--- config.mk ---
export PLATFORM = asap7
export DESIGN_NAME = microsequencer_flat
export DESIGN_NICKNAME = d
export VERILOG_FILES = /design/src/rtl/microsequencer_pkg.sv /design/src/rtl/microsequencer_if.sv /design/src/rtl/microsequencer_next_state_select.sv /design/src/rtl/microsequencer.sv /design/src/flat_wrapper.sv
export SDC_FILE = /design/constraint.sdc
export NUM_CORES = 1
export LEC_CHECK = 0
export ABC_CLOCK_PERIOD_IN_PS = 290
export BUFFER_PORTS_ARGS = -buffer_cell BUFx2_ASAP7_75t_R
export CAP_MARGIN = 20
export CORE_ASPECT_RATIO = 1.75
export CORE_MARGIN = 1.5
export CORE_UTILIZATION = 30
export CORNER = TC
export DETAILED_ROUTE_END_ITERATION = 10
export HOLD_SLACK_MARGIN = 10.0
export PLACE_DENSITY = 0.61
export SYNTH_ARGS = -nofsm -noshare
export SYNTH_HDL_FRONTEND = slang
export SYNTH_SLANG_ARGS = --single-unit
export TNS_END_PERCENT = 30
--- constraint.sdc ---
# times in ps, capacitances in fF
create_clock -name Clk -period 290 [get_ports Clk]
set_clock_uncertainty 10 [all_clocks]
set_input_delay 58 -clock Clk [delete_from_list [all_inputs] [get_ports Clk]]
set_output_delay 58 -clock Clk [all_outputs]
set_load 2 [all_outputs]
--- src/rtl/microsequencer_pkg.sv ---
// Shared control-unit definitions: next-state type encodings and the
// default microstore geometry used by the sequencer, microstore and control register.
package microsequencer_pkg;

    localparam int unsigned ADDR_WIDTH_DEF  = 7;
    localparam int unsigned RESET_STATE_DEF = 0;
    localparam int unsigned FETCH_STATE_DEF = 1;

    typedef enum logic [2:0] {
        NS_DISPATCH  = 3'b000,
        NS_FETCH     = 3'b001,
        NS_JUMP      = 3'b010,
        NS_INCR      = 3'b011,
        NS_CJUMP     = 3'b100,
        NS_CDISPATCH = 3'b101,
        NS_CALL      = 3'b110,
        NS_CRETURN   = 3'b111
    } ns_type_e;

endpackage

--- src/rtl/microsequencer_if.sv ---
// Control-register / decoder side of the microsequencer. There is no handshake:
// inputs are sampled every rising Clk edge and State/Return_State are registered outputs.
interface microsequencer_if
    import microsequencer_pkg::*;
#(
    parameter int unsigned ADDR_WIDTH = ADDR_WIDTH_DEF
) ();

    logic                  Condition;
    logic                  Inv;
    logic [2:0]            N;
    logic [ADDR_WIDTH-1:0] CR_Address;
    logic [ADDR_WIDTH-1:0] Decoder_Address;
    logic [ADDR_WIDTH-1:0] State;
    logic [ADDR_WIDTH-1:0] Next_State;
    logic [ADDR_WIDTH-1:0] Return_State;

    modport master (
        output Condition, Inv, N, CR_Address, Decoder_Address,
        input  State, Next_State, Return_State
    );

    modport slave (
        input  Condition, Inv, N, CR_Address, Decoder_Address,
        output State, Next_State, Return_State
    );

endinterface

--- src/rtl/microsequencer_next_state_select.sv ---
// Purely combinational next-microstate selection from the qualified condition,
// the next-state type and the candidate address sources.
module next_state_select
    import microsequencer_pkg::*;
#(
    parameter int unsigned ADDR_WIDTH  = ADDR_WIDTH_DEF,
    parameter int unsigned FETCH_STATE = FETCH_STATE_DEF
) (
    input  logic                  cq_i,
    input  logic [2:0]            n_i,
    input  logic [ADDR_WIDTH-1:0] incr_i,
    input  logic [ADDR_WIDTH-1:0] state_i,
    input  logic [ADDR_WIDTH-1:0] cr_address_i,
    input  logic [ADDR_WIDTH-1:0] decoder_address_i,
    input  logic [ADDR_WIDTH-1:0] return_state_i,
    output logic [ADDR_WIDTH-1:0] next_state_o
);

    always_comb begin
        next_state_o = incr_i;
        case (ns_type_e'(n_i))
            NS_DISPATCH:  next_state_o = decoder_address_i;
            NS_FETCH:     next_state_o = ADDR_WIDTH'(FETCH_STATE);
            NS_JUMP:      next_state_o = cr_address_i;
            NS_INCR:      next_state_o = incr_i;
            NS_CJUMP:     next_state_o = cq_i ? cr_address_i : incr_i;
            NS_CDISPATCH: next_state_o = cq_i ? decoder_address_i : incr_i;
            NS_CALL:      next_state_o = cr_address_i;
            // A false condition holds in place: the memory-wait loop.
            NS_CRETURN:   next_state_o = cq_i ? return_state_i : state_i;
            default:      next_state_o = incr_i;
        endcase
    end

endmodule

--- src/rtl/microsequencer.sv ---
// Microprogram sequencer: current microstate register, single-level return
// register, incrementer and condition qualification.
module microsequencer
    import microsequencer_pkg::*;
#(
    parameter int unsigned ADDR_WIDTH  = ADDR_WIDTH_DEF,
    parameter int unsigned RESET_STATE = RESET_STATE_DEF,
    parameter int unsigned FETCH_STATE = FETCH_STATE_DEF
) (
    input  logic             Clk,
    input  logic             Reset,
    microsequencer_if.slave  bus
);

    logic [ADDR_WIDTH-1:0] state_q,  state_d;
    logic [ADDR_WIDTH-1:0] return_q, return_d;
    logic [ADDR_WIDTH-1:0] incr;
    logic                  cq;

    assign cq   = bus.Condition ^ bus.Inv;
    assign incr = state_q + ADDR_WIDTH'(1);

    next_state_select #(
        .ADDR_WIDTH  (ADDR_WIDTH),
        .FETCH_STATE (FETCH_STATE)
    ) u_next_state_select (
        .cq_i              (cq),
        .n_i               (bus.N),
        .incr_i            (incr),
        .state_i           (state_q),
        .cr_address_i      (bus.CR_Address),
        .decoder_address_i (bus.Decoder_Address),
        .return_state_i    (return_q),
        .next_state_o      (state_d)
    );

    // Only a call writes the return register; nested calls simply overwrite it.
    always_comb begin
        return_d = return_q;
        if (ns_type_e'(bus.N) == NS_CALL) begin
            return_d = incr;
        end
    end

    always_ff @(posedge Clk) begin
        if (Reset) begin
            state_q  <= ADDR_WIDTH'(RESET_STATE);
            return_q <= ADDR_WIDTH'(RESET_STATE);
        end else begin
            state_q  <= state_d;
            return_q <= return_d;
        end
    end

    assign bus.State        = state_q;
    assign bus.Next_State   = state_d;
    assign bus.Return_State = return_q;

endmodule
--- src/flat_wrapper.sv ---
// flat-port wrapper written by rule: the top's interface ports become plain ports
module microsequencer_flat import microsequencer_pkg::*;
#(
    parameter int unsigned ADDR_WIDTH  = ADDR_WIDTH_DEF,
    parameter int unsigned RESET_STATE = RESET_STATE_DEF,
    parameter int unsigned FETCH_STATE = FETCH_STATE_DEF
)
  (Clk, Reset, bus_Condition, bus_Inv, bus_N, bus_CR_Address, bus_Decoder_Address, bus_State, bus_Next_State, bus_Return_State);
  microsequencer_if #(.ADDR_WIDTH(ADDR_WIDTH)) bus_i ();
  input  logic Clk;
  input  logic Reset;
  input wire logic [$bits(bus_i.Condition)-1:0] bus_Condition;
  input wire logic [$bits(bus_i.Inv)-1:0] bus_Inv;
  input wire logic [$bits(bus_i.N)-1:0] bus_N;
  input wire logic [$bits(bus_i.CR_Address)-1:0] bus_CR_Address;
  input wire logic [$bits(bus_i.Decoder_Address)-1:0] bus_Decoder_Address;
  output wire logic [$bits(bus_i.State)-1:0] bus_State;
  output wire logic [$bits(bus_i.Next_State)-1:0] bus_Next_State;
  output wire logic [$bits(bus_i.Return_State)-1:0] bus_Return_State;
  assign bus_i.Condition = bus_Condition;
  assign bus_i.Inv = bus_Inv;
  assign bus_i.N = bus_N;
  assign bus_i.CR_Address = bus_CR_Address;
  assign bus_i.Decoder_Address = bus_Decoder_Address;
  assign bus_State = bus_i.State;
  assign bus_Next_State = bus_i.Next_State;
  assign bus_Return_State = bus_i.Return_State;
  microsequencer #(.ADDR_WIDTH(ADDR_WIDTH), .RESET_STATE(RESET_STATE), .FETCH_STATE(FETCH_STATE)) u_core (.Clk(Clk), .Reset(Reset), .bus(bus_i));
endmodule
=== Word-level counts from Yosys, hierarchy flattened ===
Index checks and enable logic that the tools add are counted.

* Register bits after elaboration: 14
* Input bits: 21
* Word-level logic and storage cells: 17

* Add/subtract/negate cells: 1
* Equal/unequal tests: 7
* Mux-type cells: 4
* Bitwise operators: 1
* Reductions and logical operators: 2

{| class="wikitable"
|+ Operators with widths
! operator !! number
|-
| $pmux 7 s7 || 1
|-
| $mux 7 || 3
|-
| $eq 3x3->1 const B || 4
|-
| $add 7x1->7 const B || 1
|-
| $eq 3x2->1 const B || 2
|-
| $eq 3x1->1 const B || 1
|-
| $logic_not 3->1 || 1
|-
| $reduce_or 2->1 || 1
|-
| $xor 1x1->1 || 1
|}

=== Logic depth before layout (Yosys ltp) ===
Gate-level depths: netlist of the first run.

* Depth after elaboration: 3
* Gate-level depth with buffers: 7
* Gate-level depth less buffers: 5

=== By module ===
A second synthesis of the first run with hierarchy kept.

* Cell total of the unflattened synthesis: 162
* Area, all modules: 17.452 um^2

{| class="wikitable"
|+ Modules (own cells, without submodules)
! module !! times used !! cells an instance !! area an instance (um^2)
|-
| microsequencer || 1 || 72 || 8.952
|-
| next_state_select || 1 || 90 || 8.500
|}

=== Worst setup path after synthesis of the first run ===
No wires, ideal clock.

* Kind: register to output
* From: register u_core.state_q[0], in the netlist u_core.bus.State[0]
* To: output bus_Next_State[6]
* Data arrival time: 239.0 ps
* Data required time: 222.0 ps
* Slack: -17.0 ps
* Stages on the path, launching flop included: 6
* Path through: DFFHQNx1 > BUFx6f > OR5x1 > OR3x1 > OA211x2 > OR4x2

* Longest elaborated chain between the ends: 3
* Elaborated cells on any way between the ends: 4
* Classes of those cells: add/sub (1); mux (3)

{| class="wikitable"
|+ RTL lines
! item !! RTL line !! source
|-
| start: declaration || microsequencer.sv:15 || <nowiki>logic [ADDR_WIDTH-1:0] state_q, state_d;</nowiki>
|-
| start signal: assignment || microsequencer.sv:47 || <nowiki>state_q <= ADDR_WIDTH'(RESET_STATE);</nowiki>
|-
| start signal: assignment || microsequencer.sv:50 || <nowiki>state_q <= state_d;</nowiki>
|-
| $add 7x1->7 (*) || microsequencer.sv:21 || <nowiki>assign incr = state_q + ADDR_WIDTH'(1);</nowiki>
|-
| $mux 7, on equally long branches || microsequencer_next_state_select.sv:26, microsequencer_next_state_select.sv:27 ||
|-
| $pmux 7 s7 (*) || microsequencer_next_state_select.sv:21 || <nowiki>case (ns_type_e'(n_i))</nowiki>
|-
| end: declaration || flat_wrapper.sv:18 || <nowiki>output wire logic [$bits(bus_i.Next_State)-1:0] bus_Next_State;</nowiki>
|}

Mark *: on every way between the ends. The rest lies on a longest branch, timed or not.

=== Final worst setup path of the first run ===
* From: register u_core.state_q[3], in the netlist u_core.bus.State[3]
* To: output bus_Next_State[6]

Same word-level chain as after synthesis.

==> results.cfg, run 1 <==
[outcome]
outcome = finished with violations
violations = setup timing

[synth]
yosysUniqueCellTypes = 30
ys_seq_area_share_pct = 24.3
synthCells = 147
syn_area_per_cell_um2 = 0.114
synth_ff_type = DFFHQNx1
synth.net_count = 168
async_flop_share_pct = 0
ys_warn_count = 1
netlist_area_um2 = 16.8
synth-seq-cells = 14

[global_routing]
grt_use_m2_pct = 8.42
grt_pass1_wl_um = 701
grt_pass1_vias = 1493
grt_max_degree = 12
track_usage_pct = 4.88
overflow = 0
use_m4_pct = 1.18
busiest_layer = M3
grtUsagem3_pct = 11.2

[power]
intPower_uw = 119
p_comb_share_pct = 47.5
p_total_uw = 179
seqPwrFrac_pct = 36.1
p_leak_nw = 21.4
vdd_drop_max_v = 0.00234
p_switching_uw = 59.8
clkPwrFrac_pct = 16.4
swShare_pct = 33.4
power_density_nw_per_um2 = 7440

[cells_and_area]
final_cell_mix = BUFx2 (38), BUFx3 (25), INVx1 (19)
synthToLayoutAreaGrowth_pct = 43.7
final_nets = 230
final_area_um2 = 24.1
final_common_cell = BUFx2
antenna_cells = 0
drive_gt1_share_pct = 55.6
nFillCells = 312

[route]
post_drt_wl_per_cell_um = 1.61
dr_wl_m4_um = 22
drtAntennaViolNets = 0
dr.pass1.iters = 3
drt-m2-wl_um = 156
vias = 1544
route.detailed.drc = 0
drtIter0Drc = 36
viasPerCell = 5.53
drt_wl_total_um = 449
wl_m3_um = 245

[placed_design]
gp_congestion = 0.506
port_buffers = 41
placed_area_um2 = 23.1
post-dp-hpwl_um = 386

[timing]
max_slew_margin_pct = 70.8
finalHoldViolCount = 0
finalSetupViolations = 7
fin_ws_ps = -70.4
slew_viol_final = 0
tightest_slew_ps = 93.5
rsz0062_at_grt = true
fin_crit_ps = 360
timing.final.crit_share_pct = 124
fmax_mhz = 2770

[worst_setup_path]
worstPathRequired_ps = 222
worstSetupEndpointType = primary output
arrival_ps = 292
path_class = reg -> out
worst-path-max-fanout = 2
start_kind = register

[floorplanning]
core-area_um2 = 54.6
dieArea_um2 = 112
die_y_um = 12.9
ioPinCount = 42
rows = 36
initial_utilization_pct = 30.7
die_w_um = 8.65

[clock_tree]
clock-sinks = 14
clockBufferDepth = 2
cts_buffers = 3
clock_latency_ps = 43
cts_tree = built
clkSlewWorstSetupHoldPaths_ps = 25
root_buffer = BUFx2
htreeDepth = 1

[job]
cap_viol_max_count = 0

[min_path]
hp-class = in -> reg
metrics by stage:
step	TNS, ps	setup WS, ps	hold slack [ps]	util [%]	std cells
floorplan	-36.3	-17.0	49.8	-	147
global placement	-181	-29.4	54.7	42.3	273
detailed placement	-183	-30.0	54.8	42.3	273
CTS	-316	-71.9	20.7	43.8	279
global route	-353	-78.3	18.9	44.1	279
finish	-306	-70.4	21.7	44.1	279
kinds of logic (layout without fill, tap and decap cells):
logic type	Yosys count	in the layout	share of synthesized area (%)
flip-flops	14	14	24.3
AO/OA/AOI/OAI	36	36	25.1
buffers and inverters	30	90	9.83
AND/OR/NAND/NOR	61	61	35.0
XOR/XNOR	6	6	5.74
layer usage:
layer | up-vias | share of wire (%)
M1 | 631 | -
M6 | 0 | 0
M7 | - | 0
M3 | 60 | 55
M2 | 828 | 35
M5 | 0 | 5.6
M4 | 25 | 4.9
critical path, cell delays in order, from the launching register on:
cell	delay, ps
DFFHQNx1	56
OR5x1	54
OR3x1	33
OA211x2	37
OR4x2	47
BUFx3	22
Yosys cell counts (3+ instances only):
master	number	share of area, %
AND2x2	8	4.2
AND3x1	10	5.2
AND4x1	5	3.0
AO21x1	6	3.1
AO221x1	3	2.6
AOI211x1	3	3.1
BUFx2	8	3.5
DFFHQNx1	14	24
INVx1	21	5.5
NAND2x1	12	6.3
NOR2x1	4	2.1
NOR3x1	3	2.9
OA211x2	8	5.6
OA21x2	11	6.7
OR2x2	5	2.6
OR3x1	8	4.2
XNOR2x2	5	4.8
power groups by stage:
stage	Sequential (mW)	Clock [mW]	Combinational, mW
CTS	0.0648	0.0294	0.0840
detailed placement	0.0672	0	0.0791
floorplan	0.0681	0	0.0512
global placement	0.0673	0	0.0788
global route	0.0650	0.0313	0.0889
finish	0.0648	0.0293	0.0851
path summary, 6_finish.rpt:
| check | startpoint | endpoint | slack (ps) | cells past startpoint |
|---|---|---|---|---|
| setup / recovery | u_core.bus.State[3] | bus_Next_State[6] | -70 | 5 |
| hold / removal | Reset | u_core.bus.Return_State[4] | 22 | 2 |
| setup reg to reg | u_core.bus.State[3] | u_core.bus.State[6] | 14 | 6 |
| hold reg to reg | u_core.bus.Return_State[4] | u_core.bus.Return_State[4] | 54 | 1 |
what timing repair did:
item,in CTS,in global routing
resized for setup,12,5
setup buffers,3,0
hold buffers,0,0
endpoints found under the setup margin,7,7
pin swaps,7,1
gates cloned,0,0
sequential cells by signal, indices dropped and copies added, names as in the netlist:
signal	flops
u_core.bus.Return_State	7
u_core.bus.State	7
layout make-up:
class	instances	area [µm²]	area share (%)
Multi-Input combinational cell	103	11.1	46.1
Tap cell	72	2.10	8.72
Timing Repair Buffer	66	5.61	23.3
Sequential cell	14	4.08	16.9
Clock buffer	3	0.219	0.908
Inverter	21	0.962	4.00
No activity file was read; power rests on OpenSTA's default activity.
==> run 2: changes to the inputs <==
--- a/config.mk
+++ b/config.mk
@@ -8,13 +8,15 @@
 export ABC_CLOCK_PERIOD_IN_PS = 290
 export BUFFER_PORTS_ARGS = -buffer_cell BUFx2_ASAP7_75t_R
 export CAP_MARGIN = 20
+export CELL_PAD_IN_SITES_DETAIL_PLACEMENT = 1
+export CELL_PAD_IN_SITES_GLOBAL_PLACEMENT = 1
 export CORE_ASPECT_RATIO = 1.75
 export CORE_MARGIN = 1.5
-export CORE_UTILIZATION = 30
+export CORE_UTILIZATION = 35
 export CORNER = TC
 export DETAILED_ROUTE_END_ITERATION = 10
 export HOLD_SLACK_MARGIN = 10.0
-export PLACE_DENSITY = 0.61
+export PLACE_DENSITY = 0.84
 export SYNTH_ARGS = -nofsm -noshare
 export SYNTH_HDL_FRONTEND = slang
 export SYNTH_SLANG_ARGS = --single-unit
==> run 2 against run 1 <==
Net effect: the flow still finishes with violations (setup timing); global-route usage rose by 0.94 points; non-clock buffer count grew 5; combinational power increased by 3.1%; critical path type unchanged; die area fell by 10%; clock power increased by 25%; largest cell class unchanged; largest power group unchanged; utilization increased by 8.7 points; highest routed layer unchanged; routed wire length is 3.8% higher.
==> results.cfg, run 2 (synthesized netlist as in run 1, its figures left out) <==
[clock_tree]
root_buffer = BUFx2
cts_buffers = 3
htreeDepth = 1
clock-sinks = 14
postCtsHoldBufs = 0
clock_latency_ps = 43
clockBufferDepth = 2
cts_tree = built
clkSlewWorstSetupHoldPaths_ps = 27

[power]
p_comb_share_pct = 46.5
vdd_drop_max_v = 0.00276
p_total_uw = 189
seqPwrFrac_pct = 34.2
p_leak_nw = 22.3
p_switching_uw = 61.4
power_density_nw_per_um2 = 7720
intPower_uw = 127
swShare_pct = 32.5
clkPwrFrac_pct = 19.4

[global_routing]
grt_pass1_wl_um = 766
grt_max_degree = 12
grt_pass1_vias = 1618
track_usage_pct = 5.82
overflow = 0

[worst_setup_path]
worst-path-max-fanout = 2
worstPathRequired_ps = 222
worstSetupEndpointType = primary output
path_class = reg -> out
reg2reg_slack_ps = 9
arrival_ps = 298
start_kind = register

[timing]
slew_viol_final = 0
timing.final.crit_share_pct = 126
finalHoldViolCount = 0
tightest_slew_ps = 110
fin_ws_ps = -75.5
finalSetupViolations = 7
max_slew_margin_pct = 65.6
setup_tns_ps = -360
fin_crit_ps = 366
rsz0062_at_grt = true
worst_hold_slack_ps = 20.0
fmax_mhz = 2740

[route]
wl_m3_um = 256
drtIter0Drc = 8
drt-m2-wl_um = 155
dr_wl_m4_um = 30
vias = 1538
dr.pass1.iters = 2
post_drt_wl_per_cell_um = 1.67
route.detailed.drc = 0
drtAntennaViolNets = 0
drt_wl_total_um = 466
viasPerCell = 5.51

[cells_and_area]
nFillCells = 384
stdcell_count = 279
synthToLayoutAreaGrowth_pct = 45.7
drive_gt1_share_pct = 55.9
final_common_cell = BUFx2
final_nets = 235
final_cell_mix = BUFx2 (38), BUFx3 (30), INVx1 (21)
antenna_cells = 0

[placed_design]
gp_congestion = 0.491
port_buffers = 41
place_inst = 267
post-dp-hpwl_um = 385

[job]
cap_viol_max_count = 0

[floorplanning]
dieArea_um2 = 100
ioPinCount = 42
initial_utilization_pct = 36.3
core-area_um2 = 46.2
die_y_um = 12.2
die_w_um = 8.23
rows = 33

[min_path]
hp-class = in -> reg

[outcome]
violations = setup timing
outcome = finished with violations
## run 2: changes by cell type in the layout (fill, tap and decap cells not counted)
cell    before  now
INVx3        1    0
BUFx4f       0    1
BUFx3       25   30
INVx1       19   21
INVx2        1    0
## run 2: cell type report
cell class,instances,area [µm²],area share (%)
Timing Repair Buffer,71,6.05,24.8
Tap cell,66,1.92,7.88
Inverter,21,0.919,3.76
Multi-Input combinational cell,103,11.1,45.5
Clock buffer,4,0.335,1.37
Sequential cell,14,4.08,16.7
## run 2: worst paths after layout
path,from,to,depth (start not counted)
hold / removal,Reset,u_core.bus.Return_State[4],2
setup / recovery,u_core.bus.State[0],bus_Next_State[6],5
hold reg to reg,u_core.bus.Return_State[1],u_core.bus.Return_State[1],1
setup reg to reg,u_core.bus.State[4],u_core.bus.State[6],6
## run 2: stage by stage
step	instance area (µm²)	utilization, %	worst slack (ps)
6_report	24.4	52.9	-75.5
5_1_grt	24.4	52.9	-82.3
4_1_cts	24.4	52.9	-78.1
3_5_place_dp	23.0	49.8	-29.5
3_3_place_gp	23.0	49.8	-27.0
2_1_floorplan	16.8	-	-17.0
## run 2: metal layers
layer | track usage (%) | up-vias | part of all wire [%]
M2 | 10.1 | 810 | 33
M7 | 0 | - | 0
M5 | 2.53 | 0 | 4.9
M4 | 1.64 | 23 | 6.4
M1 | - | 642 | -
M6 | 0 | 0 | 0
M3 | 13.6 | 63 | 55
## run 2: what timing repair did
item,4_1_cts,5_1_grt
setup buffers,8,0
pin swaps,11,4
endpoints found under the hold margin,0,0
resized for setup,11,0
setup endpoints to repair,7,7
## run 2: power by group through the flow
stage | logic (mW) | registers, mW | clock network [mW]
2_1_floorplan | 0.0512 | 0.0681 | 0
3_3_place_gp | 0.0788 | 0.0668 | 0
3_5_place_dp | 0.0795 | 0.0669 | 0
4_1_cts | 0.0880 | 0.0644 | 0.0373
5_1_grt | 0.0918 | 0.0647 | 0.0388
6_report | 0.0877 | 0.0645 | 0.0365
## run 2: critical path, cell delays in order (launching register included)
cell and delay, ps:
DFFHQNx1 58, OR5x1 56, OR3x1 35, OA211x2 37, OR4x2 47, BUFx6f 21
==> run 3: changes to the inputs <==
--- a/config.mk
+++ b/config.mk
@@ -8,11 +8,11 @@
 export ABC_CLOCK_PERIOD_IN_PS = 290
 export BUFFER_PORTS_ARGS = -buffer_cell BUFx2_ASAP7_75t_R
 export CAP_MARGIN = 20
-export CELL_PAD_IN_SITES_DETAIL_PLACEMENT = 1
-export CELL_PAD_IN_SITES_GLOBAL_PLACEMENT = 1
+export CELL_PAD_IN_SITES_DETAIL_PLACEMENT = 2
+export CELL_PAD_IN_SITES_GLOBAL_PLACEMENT = 2
 export CORE_ASPECT_RATIO = 1.75
 export CORE_MARGIN = 1.5
-export CORE_UTILIZATION = 35
+export CORE_UTILIZATION = 28
 export CORNER = TC
 export DETAILED_ROUTE_END_ITERATION = 10
 export HOLD_SLACK_MARGIN = 10.0
==> run 3 against run 2 <==
Net effect: the run still ends with setup timing unresolved; worst hold slack lost 0.18 ps; combinational power shrank 2.4%; total power shrank 0.47%; via count grew 4.6%; utilization shrank 11 points; non-clock buffer count is the same; final cell count grew 2.9%; die area grew 17%; critical path type unchanged.
==> results.cfg, run 3 (synthesized netlist as in run 1, its figures left out) <==
[outcome]
outcome = finished with violations
violations = setup timing

[route]
post_drt_wl_per_cell_um = 1.99
drtAntennaViolNets = 0
drt_wl_total_um = 570
dr_wl_m4_um = 39
drt-m2-wl_um = 165
viasPerCell = 5.61
wl_m3_um = 341
dr.pass1.iters = 3
vias = 1609
route.detailed.drc = 0
drtIter0Drc = 50
routed.top_layer = M5

[timing]
finalSetupViolations = 7
max_slew_margin_pct = 70.7
tightest_slew_ps = 93.7
finalHoldViolCount = 0
fin_crit_ps = 358
fmax_mhz = 2800
rsz0062_at_grt = true
fin_ws_ps = -67.7
slew_viol_final = 0
timing.final.crit_share_pct = 123

[clock_tree]
root_buffer = BUFx2
postCtsHoldBufs = 0
clock-sinks = 14
clkSlewWorstSetupHoldPaths_ps = 28
htreeDepth = 1
clock_latency_ps = 44
cts_tree = built
cts_buffers = 3
clockBufferDepth = 2

[placed_design]
post-dp-hpwl_um = 484
placed_area_um2 = 23.7
gp_congestion = 0.513
port_buffers = 41

[global_routing]
grt_pass1_wl_um = 897
grt_max_degree = 11
overflow = 0
track_usage_pct = 6.10
grt_pass1_vias = 1780

[floorplanning]
rows = 37
die_y_um = 13.2
die_w_um = 8.85
core-area_um2 = 58.3
dieArea_um2 = 117
initial_utilization_pct = 28.8
ioPinCount = 42

[power]
p_leak_nw = 21.5
power_density_nw_per_um2 = 7690
vdd_drop_max_v = 0.00310
p_total_uw = 188

[cells_and_area]
final_area_um2 = 24.4
final_cell_mix = BUFx2 (39), BUFx3 (33), INVx1 (21)
drive_gt1_share_pct = 55.9
final_common_cell = BUFx2
antenna_cells = 0
regArea_um2 = 4.08
multi_input_area_um2 = 11.1
synthToLayoutAreaGrowth_pct = 45.6
nFillCells = 418
final_nets = 235

[worst_setup_path]
reg2reg_slack_ps = 21
arrival_ps = 290
reg2reg_depth = 6
worst-path-max-fanout = 2
start_kind = register
worstSetupEndpointType = primary output
worstPathRequired_ps = 222
path_class = reg -> out

[min_path]
hp-class = in -> reg
hold_depth = 2

[job]
cap_viol_max_count = 0
==> run 3: cell types whose count changed in the layout (fill, tap and decap cells not counted) <==
cell    delta
AND3x1     +1
BUFx2      +1
AO21x2     +1
BUFx3      +3
BUFx6f     -4
AO21x1     -1
AND3x2     -1
==> run 3: what timing repair did <==
| action | in CTS | in global routing |
|---|---|---|
| gates resized for setup | 8 | 0 |
| setup endpoints to repair | 7 | 7 |
| setup buffers | 1 | 1 |
| pin swaps | 9 | 0 |
==> run 3: layout make-up <==
cell class / count / share of cell area (%)
Tap cell: 74 / 8.84
Inverter: 21 / 3.76
Sequential cell: 14 / 16.7
Multi-Input combinational cell: 103 / 45.5
Timing Repair Buffer: 71 / 23.8
Clock buffer: 4 / 1.37
==> run 3: metrics by stage <==
stage / cells / hold slack, ps / TNS (ps) / setup slack (ps) / util, %
detailed placement: 281 / 53.3 / -186 / -31.1 / 40.7
floorplan: 147 / 49.8 / -36.3 / -17.0 / -
CTS: 286 / 18.5 / -332 / -69.4 / 41.7
global placement: 281 / 53.6 / -166 / -27.3 / 40.7
global route: 287 / 18.2 / -384 / -75.6 / 41.9
finish: 287 / 19.9 / -324 / -67.7 / 41.9
==> run 3: final timing paths <==
path	startpoint	endpoint
setup / recovery	u_core.bus.State[4]	bus_Next_State[6]
hold / removal	Reset	u_core.bus.Return_State[4]
setup reg to reg	u_core.bus.State[4]	u_core.bus.State[6]
hold reg to reg	u_core.bus.Return_State[1]	u_core.bus.Return_State[1]
==> run 3: report_power, final <==
part / switching (mW) / internal, mW / total, mW
logic: 0.0397 / 0.0459 / 0.0856
clock network: 0.0203 / 0.0169 / 0.0373
registers: 0.00284 / 0.0620 / 0.0649
==> run 3: worst max-delay path: stages (launching register included) <==
cell      delay, ps
DFFHQNx1         58
OR5x1            54
OR3x1            33
OA211x2          36
OR4x2            42
BUFx3            22
==> run 3: per-layer routing <==
| layer | vias up | global-route usage, % |
|---|---|---|
| M1 | 642 | - |
| M2 | 882 | 8.72 |
| M3 | 63 | 15.4 |
| M4 | 22 | 2.50 |
| M5 | 0 | 2.29 |
| M6 | 0 | 0 |
| M7 | - | 0 |
